`config.mk`:
```
export PLATFORM = asap7
export DESIGN_NAME = roba_pipe_flat
export DESIGN_NICKNAME = d
export VERILOG_FILES = /design/src/rtl/roba_pipe_if.sv /design/src/rtl/roba_pipe.sv /design/src/flat_wrapper.sv
export SDC_FILE = /design/constraint.sdc
export NUM_CORES = 1
export LEC_CHECK = 0
export ABC_AREA = 1
export BUFFER_PORTS_ARGS = -buffer_cell BUFx2_ASAP7_75t_R
export CELL_PAD_IN_SITES_DETAIL_PLACEMENT = 1
export CELL_PAD_IN_SITES_GLOBAL_PLACEMENT = 1
export CORE_ASPECT_RATIO = 0.9
export CORE_MARGIN = 1
export CORE_UTILIZATION = 54
export CORNER = BC
export DETAILED_ROUTE_END_ITERATION = 8
export HOLD_SLACK_MARGIN = 12.0
export MAX_ROUTING_LAYER = M5
export PLACE_DENSITY = 0.86
export SLEW_MARGIN = 20
export SYNTH_ARGS = -nofsm -noshare
export SYNTH_HDL_FRONTEND = slang
export SYNTH_SLANG_ARGS = --single-unit
```
`constraint.sdc`:
```
# times in ps, capacitances in fF
create_clock -name clk -period 870 [get_ports clk]
set_input_delay 87 -clock clk [delete_from_list [all_inputs] [get_ports clk]]
set_output_delay 87 -clock clk [all_outputs]
set_load 1 [all_outputs]
```
`src/rtl/roba_pipe_if.sv`:
```
// Handshake bundle for roba_pipe: operand/tag input channel and product/tag output channel.
interface roba_pipe_if #(
   parameter int WIDTH = 8,
   parameter int TAG_W = 4
);
   logic               in_valid;
   logic               in_ready;
   logic [WIDTH-1:0]   in_a;
   logic [WIDTH-1:0]   in_b;
   logic               in_mode;
   logic [TAG_W-1:0]   in_tag;
   logic               out_valid;
   logic               out_ready;
   logic [2*WIDTH-1:0] out_r;
   logic [TAG_W-1:0]   out_tag;

   modport master (
      output in_valid, in_a, in_b, in_mode, in_tag, out_ready,
      input  in_ready, out_valid, out_r, out_tag
   );

   modport slave (
      input  in_valid, in_a, in_b, in_mode, in_tag, out_ready,
      output in_ready, out_valid, out_r, out_tag
   );
endinterface

```
`src/rtl/roba_pipe.sv`:
```
// 3-stage rounding-based approximate multiplier (A*B ~ Ar*B + Br*A - Ar*Br), shifts only.
// Define ROBA_PIPE_EXACT_EN to build the exact product path selected by in_mode=1.
module roba_pipe #(
   parameter int WIDTH = 8,
   parameter int TAG_W = 4
) (
   input logic       clk,
   input logic       rst_n,
   roba_pipe_if.slave bus
);
   localparam int PW = 2*WIDTH + 2;

   // Nearest power of two as a one-hot: 2^(k+1) when the bit below the MSB is set (k>=2).
   function automatic logic [WIDTH:0] f_round(input logic [WIDTH-1:0] x);
      logic [WIDTH:0] r;
      r = '0;
      if (x[0]) r[0] = 1'b1;
      for (int i = 1; i < WIDTH; i++)
         if (x[i]) begin
            r = '0;
            if (i >= 2 && x[i-1]) r[i+1] = 1'b1;
            else                  r[i]   = 1'b1;
         end
      return r;
   endfunction

   function automatic logic [PW-1:0] f_shl(input logic [WIDTH:0] oh, input logic [PW-1:0] v);
      logic [PW-1:0] r;
      r = '0;
      for (int i = 0; i <= WIDTH; i++)
         if (oh[i]) r = v << i;
      return r;
   endfunction

   logic                 w_en;
   logic [3:1]           r_vld;
   logic [WIDTH-1:0]     r1_a, r1_b;
   logic [WIDTH:0]       r1_ar, r1_br;
   logic [TAG_W-1:0]     r1_tag, r2_tag, r3_tag;
   logic [PW-1:0]        r2_p, r2_z;
   logic [2*WIDTH-1:0]   r3_r;
   logic [PW-1:0]        w_p, w_z, w_diff;
   logic                 w_unused;

   assign w_en          = !r_vld[3] | bus.out_ready;
   assign bus.in_ready  = w_en;
   assign bus.out_valid = r_vld[3];
   assign bus.out_r     = r3_r;
   assign bus.out_tag   = r3_tag;

   assign w_p    = f_shl(r1_ar, {{(PW-WIDTH){1'b0}}, r1_b})
                 + f_shl(r1_br, {{(PW-WIDTH){1'b0}}, r1_a});
   assign w_z    = f_shl(r1_br, {{(PW-WIDTH-1){1'b0}}, r1_ar});
   // P >= Z always, and the difference fits in 2*WIDTH bits for legal inputs.
   assign w_diff = r2_p - r2_z;

`ifdef ROBA_PIPE_EXACT_EN
   logic               r1_mode, r2_mode;
   logic [WIDTH-1:0]   r2_a, r2_b;
   logic [2*WIDTH-1:0] w_exact;
   assign w_exact  = {{WIDTH{1'b0}}, r2_a} * {{WIDTH{1'b0}}, r2_b};
   assign w_unused = &{1'b0, w_diff[PW-1:2*WIDTH]};
`else
   assign w_unused = &{1'b0, w_diff[PW-1:2*WIDTH], bus.in_mode};
`endif

   always_ff @(posedge clk or negedge rst_n) begin
      if (!rst_n) begin
         r_vld  <= '0;
         r1_a   <= '0;
         r1_b   <= '0;
         r1_ar  <= '0;
         r1_br  <= '0;
         r1_tag <= '0;
         r2_p   <= '0;
         r2_z   <= '0;
         r2_tag <= '0;
         r3_r   <= '0;
         r3_tag <= '0;
`ifdef ROBA_PIPE_EXACT_EN
         r1_mode <= 1'b0;
         r2_mode <= 1'b0;
         r2_a    <= '0;
         r2_b    <= '0;
`endif
      end else if (w_en) begin
         r_vld  <= {r_vld[2:1], bus.in_valid};
         r1_a   <= bus.in_a;
         r1_b   <= bus.in_b;
         r1_ar  <= f_round(bus.in_a);
         r1_br  <= f_round(bus.in_b);
         r1_tag <= bus.in_tag;
         r2_p   <= w_p;
         r2_z   <= w_z;
         r2_tag <= r1_tag;
         r3_tag <= r2_tag;
`ifdef ROBA_PIPE_EXACT_EN
         r1_mode <= bus.in_mode;
         r2_mode <= r1_mode;
         r2_a    <= r1_a;
         r2_b    <= r1_b;
         r3_r    <= r2_mode ? w_exact : w_diff[2*WIDTH-1:0];
`else
         r3_r    <= w_diff[2*WIDTH-1:0];
`endif
      end
   end
endmodule

```
`src/flat_wrapper.sv`:
```
// flat-port wrapper written by rule: the top's interface ports become plain ports
module roba_pipe_flat 
#(
   parameter int WIDTH = 8,
   parameter int TAG_W = 4
)
  (clk, rst_n, bus_in_valid, bus_in_a, bus_in_b, bus_in_mode, bus_in_tag, bus_out_ready, bus_in_ready, bus_out_valid, bus_out_r, bus_out_tag);
  roba_pipe_if #(.WIDTH(WIDTH), .TAG_W(TAG_W)) bus_i ();
  input logic clk;
  input logic rst_n;
  input wire logic [$bits(bus_i.in_valid)-1:0] bus_in_valid;
  input wire logic [$bits(bus_i.in_a)-1:0] bus_in_a;
  input wire logic [$bits(bus_i.in_b)-1:0] bus_in_b;
  input wire logic [$bits(bus_i.in_mode)-1:0] bus_in_mode;
  input wire logic [$bits(bus_i.in_tag)-1:0] bus_in_tag;
  input wire logic [$bits(bus_i.out_ready)-1:0] bus_out_ready;
  output wire logic [$bits(bus_i.in_ready)-1:0] bus_in_ready;
  output wire logic [$bits(bus_i.out_valid)-1:0] bus_out_valid;
  output wire logic [$bits(bus_i.out_r)-1:0] bus_out_r;
  output wire logic [$bits(bus_i.out_tag)-1:0] bus_out_tag;
  assign bus_i.in_valid = bus_in_valid;
  assign bus_i.in_a = bus_in_a;
  assign bus_i.in_b = bus_in_b;
  assign bus_i.in_mode = bus_in_mode;
  assign bus_i.in_tag = bus_in_tag;
  assign bus_i.out_ready = bus_out_ready;
  assign bus_in_ready = bus_i.in_ready;
  assign bus_out_valid = bus_i.out_valid;
  assign bus_out_r = bus_i.out_r;
  assign bus_out_tag = bus_i.out_tag;
  roba_pipe #(.WIDTH(WIDTH), .TAG_W(TAG_W)) u_core (.clk(clk), .rst_n(rst_n), .bus(bus_i));
endmodule
```
==> impl_metrics.ini, run 1 <==
[placed_design]
place.port_buffers = 45
gp_routability_congestion = 0.6199
dp_slack_ps = 477.6
hpwl_mm = 2.077

[layout]
layout.nets = 1081
fill_cells = 1634
syn2layout_area_growth_pct = 7.661
final_layout_size_suffix_gt1_share_pct = 23.20
diodes = 0

[grt]
grt_first_pass_wirelength_mm = 4.338
grt_max_degree = 65
track_usage_pct = 15.23
globalRoute.totalOverflow = 0
number_of_global_route_vias_before_repair = 8240

[power_and_ir_drop]
ir_worst_vdd_mv = 2.970
power-per-cell-area_mw_per_mm2 = 6936
static-leakage-power_nw = 68.05

[clocking]
numCtsBuffers = 9
tritoncts = built
cts-root-to-sink-buffers = 2
ctsRootBufferMaster = BUFx4_ASAP7_75t_R
clock_latency_ps = 53
cts.repair_timing.setup_buffer_count = 0
cts-htree-levels = 3
cts_resized = 0
cts.clk_slew.worst_paths_ps = 25
postCtsHoldBufs = 0
numClockSinks = 97

[yosys]
async_reset_ff_share_pct = 100.0
synthesis.yosys.warnings = 1
post_synthesis_instance_area_um2 = 119.5
synthDistinctLibCells = 44
synth_common_cells = 119 x INVx1_ASAP7_75t_R, 97 x DFFASRHQNx1_ASAP7_75t_R, 95 x AO21x1_ASAP7_75t_R, 90 x NOR2x1_ASAP7_75t_R, 66 x NAND2x1_ASAP7_75t_R
synth_top_flop_cell = DFFASRHQNx1_ASAP7_75t_R
yosysMostFrequentCell = INVx1_ASAP7_75t_R
synth_largest_area_cell = DFFASRHQNx1_ASAP7_75t_R
average_cell_area_after_synthesis_um2 = 0.1271
synth_area_leaders = DFFASRHQNx1_ASAP7_75t_R 31%, AO21x1_ASAP7_75t_R 7.0%, NOR2x1_ASAP7_75t_R 6.6%
synthCells = 940
register_bit_total_from_synthesis = 97
synth_top_area_share_pct = 30.77
synth_seq_area_share_pct = 30.77

[critical_path]
worst_path_arrival_ps = 391
criticalPathCategory = register to register
worst_path_max_delay_cell = INVx2_ASAP7_75t_R
slowest_delay_ps = 76
startpoint_type_of_the_worst_setup_path = register
cp-end-kind = register
crit_family = buffers and inverters
path_cells = NOR2x2, INVx2, BUFx3, NAND2x1, NOR2x1, AND3x1, AO32x1
critical_path.n_buffers_inverters = 2
critPathMaxFanout = 37
crit_required_ps = 909

[timing]
rsz_0062_raised_after_global_routing = false
final.min_clock_period_ps = 351.7
hold_violations = 0
fmax_mhz = 2843
worst_slew_pin_tran_ps = 189.8
layout_setup_ws_ps = 518.3
tns_ps = 0
timing.final.crit_share_pct = 40.42
setup_violations = 0
final_max_slew_viol_count = 0
relSlewSlack_pct = 40.67
finClkSkew_ps = 5.402

[routing]
vias_per_cell = 7.631
m4_routed_wirelength_um = 230
route.vias.total = 8837
dr_wl_m3_mm = 1.449
overall_routed_net_length_mm = 2.729
detail_route.iter0.violations = 186
wl_per_cell_um = 2.357
post-route-drc-count = 0
ant_nets = 0
wl_m2_mm = 1.019
detailedRoute.firstPassIterationCount = 4

[min_path]
timing.hold.worst.class = register to register

[floorplanning]
die-area_um2 = 284.9
design.portCount = 47
die_h_um = 16.11
num_rows = 51
fp.coreArea_um2 = 214.9
die_width_um = 17.68
initial_core_util_pct = 55.61

[flow_run]
maxCapViolations = 0

[run_status]
run_status = finished, final reports clean
worst paths after layout:
kind                                             startpoint                               to  slack (ps)  depth (start not counted)
worst min register to register  u_core.r_vld[2]$_DFFE_PN0P_      u_core.r_vld[3]$_DFFE_PN0P_          36                          1
max in group asynchronous                             rst_n      u_core.r1_ar[3]$_DFFE_PN0P_         696                          2
worst min-delay path            u_core.r_vld[2]$_DFFE_PN0P_      u_core.r_vld[3]$_DFFE_PN0P_          36                          1
min in group asynchronous                             rst_n  u_core.bus.out_r[5]$_DFFE_PN0P_          52                          1
worst max-delay path            u_core.r_vld[3]$_DFFE_PN0P_      u_core.r1_ar[1]$_DFFE_PN0P_         518                          7
worst max register to register  u_core.r_vld[3]$_DFFE_PN0P_      u_core.r1_ar[1]$_DFFE_PN0P_         518                          7
kinds of logic (layout without fill, tap and decap cells):
kind of cell,count (synthesis),count (layout),synth area share (%)
other,1,97,0.03660
AOI/OAI and AO/OA,333,333,31.33
and+or+nand+nor,278,278,22.31
DFF,97,97,30.77
xor gates and xnor gates,41,41,5.624
adders and majority gates,7,7,1.074
buffers and inverters,183,203,8.857
power breakdown:
group / total [mW] / internal (mW) / switching, mW
Clock: 0.104 / 0.0332 / 0.0706
Sequential: 0.251 / 0.203 / 0.0480
Combinational: 0.537 / 0.240 / 0.297
Total: 0.892 / 0.477 / 0.415
per-layer routing:
metal	track usage [%]	up-vias	share of wire, %
M1	-	3278	-
M2	27.45	5042	37
M3	25.55	480	53
M4	2.075	37	8.4
M5	1.470	0	1.1
M6	-	0	0
M7	-	-	0
registers in the layout, summed over array words and instances (netlist names):
name                cells
u_core.r2_p            16
u_core.r_vld            3
u_core.r2_z            16
u_core.r1_tag           4
u_core.r1_a             8
u_core.r2_tag           4
u_core.bus.out_r       16
u_core.r1_br            9
u_core.r1_b             8
u_core.bus.out_tag      4
u_core.r1_ar            9
cell usage in the layout, fill, tap and decap left out, types with 24 or more instances in the layout:
master / n
INVx1_ASAP7_75t_R: 118
DFFASRHQNx1_ASAP7_75t_R: 97
TIEHIx1_ASAP7_75t_R: 97
AO21x1_ASAP7_75t_R: 95
NOR2x1_ASAP7_75t_R: 89
NAND2x1_ASAP7_75t_R: 66
OAI21x1_ASAP7_75t_R: 50
AND2x2_ASAP7_75t_R: 45
OA21x2_ASAP7_75t_R: 45
BUFx2_ASAP7_75t_R: 45
AOI21x1_ASAP7_75t_R: 41
AND3x1_ASAP7_75t_R: 31
AO22x1_ASAP7_75t_R: 25
AO221x1_ASAP7_75t_R: 25
AO32x1_ASAP7_75t_R: 24
cell type report:
cell class / count / area, um2 / share of cell area, %
repair buffers: 48 / 3.543 / 2.754
well taps: 102 / 2.974 / 2.312
tie cells: 97 / 4.243 / 3.297
flip-flops and latches: 97 / 36.77 / 28.58
clock inverters: 7 / 1.414 / 1.099
clock buffers: 9 / 0.9185 / 0.7139
multi-input cells: 659 / 72.17 / 56.09
inverters: 139 / 6.634 / 5.156
through the flow:
| stage | instances | hold WS [ps] | total power, mW | cell area (um2) | utilization (%) |
|---|---|---|---|---|---|
| 6_report | 1158 | 36.48 | 0.8924 | 128.7 | 59.88 |
| 5_1_grt | 1158 | 37.39 | 0.9238 | 128.7 | 59.88 |
| 4_1_cts | 1158 | 37.30 | 0.8929 | 128.7 | 59.88 |
| 3_5_place_dp | 1142 | 38.81 | 0.7919 | 126.3 | 58.79 |
| 3_3_place_gp | 1142 | 37.99 | 0.7828 | 126.3 | 58.79 |
| 2_1_floorplan | 1036 | 36.88 | 0.7241 | 123.7 | - |
Note: power is estimated with default switching activity, not from simulation.
==> run 2: changes to the inputs <==
Settings changed: ABC_AREA 1 to 0, CORE_UTILIZATION 54 to 45, PLACE_DENSITY 0.86 to 0.76.
Clock period 870 ps to 300 ps, I/O delays scaled along.
==> run 2 against run 1 <==
- the flow now finishes with violations (negative setup slack)
- die area increased by 18%
- hold slack got worse by 20 ps
- setup slack got worse by 590 ps
- via count increased by 15%
- global-route usage increased by 0.30 points
- wire length increased by 21%
- final cell count increased by 20%
- first-iteration DRC count increased by 82%
- critical path depth increased by 9
- area after synthesis about the same
- maximum frequency decreased by 6.1%
- sequential share of layout area decreased by 3.8 points
- critical endpoint is now u_core.bus.out_r[15]$_DFFE_PN0P_
==> impl_metrics.ini, run 2 <==
[clocking]
clock_latency_ps = 52
cts-htree-levels = 3
cts.clk_slew.worst_paths_ps = 25
ctsRootBufferMaster = BUFx4_ASAP7_75t_R
numClockSinks = 97
cts-root-to-sink-buffers = 2
numCtsBuffers = 9
tritoncts = built

[timing]
setup_violations = 12
worst_slew_pin_tran_ps = 176.2
hold-worst-slack_ps = 16.08
timing.final.crit_share_pct = 124.8
final.min_clock_period_ps = 374.5
finClkSkew_ps = 5.410
layout_setup_ws_ps = -74.49
hold_violations = 0
final_max_slew_viol_count = 0
tns_ps = -188.0
fmax_mhz = 2670
relSlewSlack_pct = 44.93
rsz_0062_raised_after_global_routing = true

[flow_run]
maxCapViolations = 0

[placed_design]
placed_area_um2 = 138.3
place.port_buffers = 45
hpwl_mm = 2.391
placed_cells = 1282
gp_routability_congestion = 0.6399
dp_slack_ps = -73.21

[critical_path]
worst_path_max_delay_cell = DFFASRHQNx1_ASAP7_75t_R
crit_required_ps = 339
critPathMaxFanout = 3
cp-end-kind = register
critical_path.most_common_cell = MAJx2_ASAP7_75t_R
critical_path.n_buffers_inverters = 2
worst_path_arrival_ps = 413
criticalPathCategory = register to register
startpoint_type_of_the_worst_setup_path = register
slowest_delay_ps = 49
path_cells = INVx2, OA31x2, OA31x2, OA211x2, OR5x1, NAND3x1, MAJx2, MAJx2, MAJx2, MAJx2, FAx1, INVx1, FAx1, XOR2x2, XNOR2x2, OA21x2
crit_family = adder cells

[routing]
dr_wl_m3_mm = 1.735
post-route-drc-count = 0
detailedRoute.firstPassIterationCount = 4
ant_nets = 0
wl_per_cell_um = 2.391
vias_per_cell = 7.362
route.vias.total = 10200
detail_route.iter0.violations = 339
overall_routed_net_length_mm = 3.311
m4_routed_wirelength_um = 259
wl_m2_mm = 1.271
highest_layer = M5

[yosys]
async_reset_ff_share_pct = 100.0
synthesis.yosys.warnings = 1
yosysMostFrequentCell = INVx1_ASAP7_75t_R
synthDistinctLibCells = 40
synth_top_area_share_pct = 30.76
average_cell_area_after_synthesis_um2 = 0.1248
synth_area_leaders = DFFASRHQNx1_ASAP7_75t_R 31%, AO21x1_ASAP7_75t_R 7.7%, OA21x2_ASAP7_75t_R 5.8%
synth_largest_area_cell = DFFASRHQNx1_ASAP7_75t_R
synthCells = 958
post_synthesis_instance_area_um2 = 119.6
register_bit_total_from_synthesis = 97
synth_common_cells = 106 x INVx1_ASAP7_75t_R, 105 x AO21x1_ASAP7_75t_R, 97 x DFFASRHQNx1_ASAP7_75t_R, 77 x OR3x1_ASAP7_75t_R, 72 x BUFx2_ASAP7_75t_R
synth_top_flop_cell = DFFASRHQNx1_ASAP7_75t_R
synth_seq_area_share_pct = 30.76

[power_and_ir_drop]
clock_power_share_pct = 11.8
ir_worst_vdd_mv = 4.535
switching_share_pct = 39.89
power-per-cell-area_mw_per_mm2 = 16610
post-layout-total-power_mw = 2.461
p_int_mw = 1.479
static-leakage-power_nw = 95.36
combPwrFrac_pct = 60.8
sequentialPowerShare_pct = 27.4
p_sw_mw = 0.9817

[grt]
number_of_global_route_vias_before_repair = 9549
globalRoute.totalOverflow = 0
grt_first_pass_wirelength_mm = 5.088
track_usage_pct = 15.52
grt_max_degree = 45

[floorplanning]
num_rows = 56
initial_core_util_pct = 46.19
fp.coreArea_um2 = 258.8
design.portCount = 47
die_width_um = 19.18
die_h_um = 17.46
die-area_um2 = 335.0

[layout]
finish.utilization_pct = 57.25
diodes = 0
final_layout_size_suffix_gt1_share_pct = 47.68
layout.nets = 1299
finalNonFillerCells = 1385
layout_commonest_cell = BUFx3_ASAP7_75t_R
syn2layout_area_growth_pct = 23.94
post-route-cell-area_um2 = 148.2
fill_cells = 1974
mostFrequentLayoutCells = 163 x BUFx3_ASAP7_75t_R, 104 x AO21x1_ASAP7_75t_R, 101 x BUFx2_ASAP7_75t_R, 98 x INVx1_ASAP7_75t_R

[run_status]
run_status = finished, violations left
failing_checks = negative setup slack

[min_path]
timing.hold.worst.class = primary input to register
==> run 2: changes by cell type in the layout (fill, tap and decap cells not counted), sizes merged, moves of 32 or more <==
cell,change
BUF,+234
OR3,+75
NOR2,-73
OA211,+52
NAND2,-36
INV,-32
==> run 2: path summary, 6_finish.rpt <==
path	from	end	slack, ps	cells past startpoint
worst max-delay path	u_core.r2_p[0]$_DFFE_PN0P_	u_core.bus.out_r[15]$_DFFE_PN0P_	-74	16
worst min-delay path	bus_in_a[6]	u_core.r1_ar[5]$_DFFE_PN0P_	16	4
worst max register to register	u_core.r2_p[0]$_DFFE_PN0P_	u_core.bus.out_r[15]$_DFFE_PN0P_	-74	16
worst min register to register	u_core.r_vld[2]$_DFFE_PN0P_	u_core.r_vld[3]$_DFFE_PN0P_	37	1
max in group asynchronous	rst_n	u_core.r2_z[10]$_DFFE_PN0P_	186	4
min in group asynchronous	rst_n	u_core.r1_ar[7]$_DFFE_PN0P_	18	3
==> run 2: layout make-up <==
cell class / instances / area [um2] / area share [%]
Inverter: 108 / 4.884 / 3.296
Clock buffer: 9 / 0.9185 / 0.6199
Tap cell: 112 / 3.266 / 2.204
Tie cell: 97 / 4.243 / 2.863
Sequential cell: 97 / 36.77 / 24.82
Clock inverter: 6 / 1.312 / 0.8856
Timing Repair Buffer: 282 / 24.19 / 16.32
Multi-Input combinational cell: 674 / 72.59 / 48.99
==> run 2: layer usage <==
metal / up-vias / track usage, %
M1: 3848 / -
M5: 0 / 1.488
M7: - / -
M4: 41 / 2.382
M2: 5803 / 27.74
M3: 504 / 25.88
M6: 0 / -
==> run 2: kinds of logic after synthesis <==
| family | count (synthesis) | synth area share [%] |
|---|---|---|
| AOI/OAI and AO/OA | 317 | 29.48 |
| xor gates and xnor gates | 46 | 6.183 |
| adders and majority gates | 26 | 3.159 |
| buffers and inverters | 187 | 8.976 |
| DFF | 97 | 30.76 |
| other | 1 | 0.03659 |
| and+or+nand+nor | 284 | 21.41 |
==> run 2: what timing repair did <==
action,in CTS,in global routing
setup buffers,15,16
setup endpoints to repair,12,13
endpoints found under the hold margin,58,6
cloned,0,1
resized for setup,6,12
hold buffers,53,3
pin swaps,25,23
==> run 2: power groups by stage <==
stage	Clock [mW]	Sequential (mW)	Combinational, mW
6_report	0.291	0.674	1.50
5_1_grt	0.308	0.682	1.56
4_1_cts	0.292	0.673	1.46
3_5_place_dp	0	0.686	1.42
3_3_place_gp	0	0.683	1.40
2_1_floorplan	0	0.659	1.12
==> run 2: worst min-delay path: stages <==
cell	delay, ps
BUFx2_ASAP7_75t_R	10
BUFx2_ASAP7_75t_R	18
OR4x1_ASAP7_75t_R	16
OAI21x1_ASAP7_75t_R	6
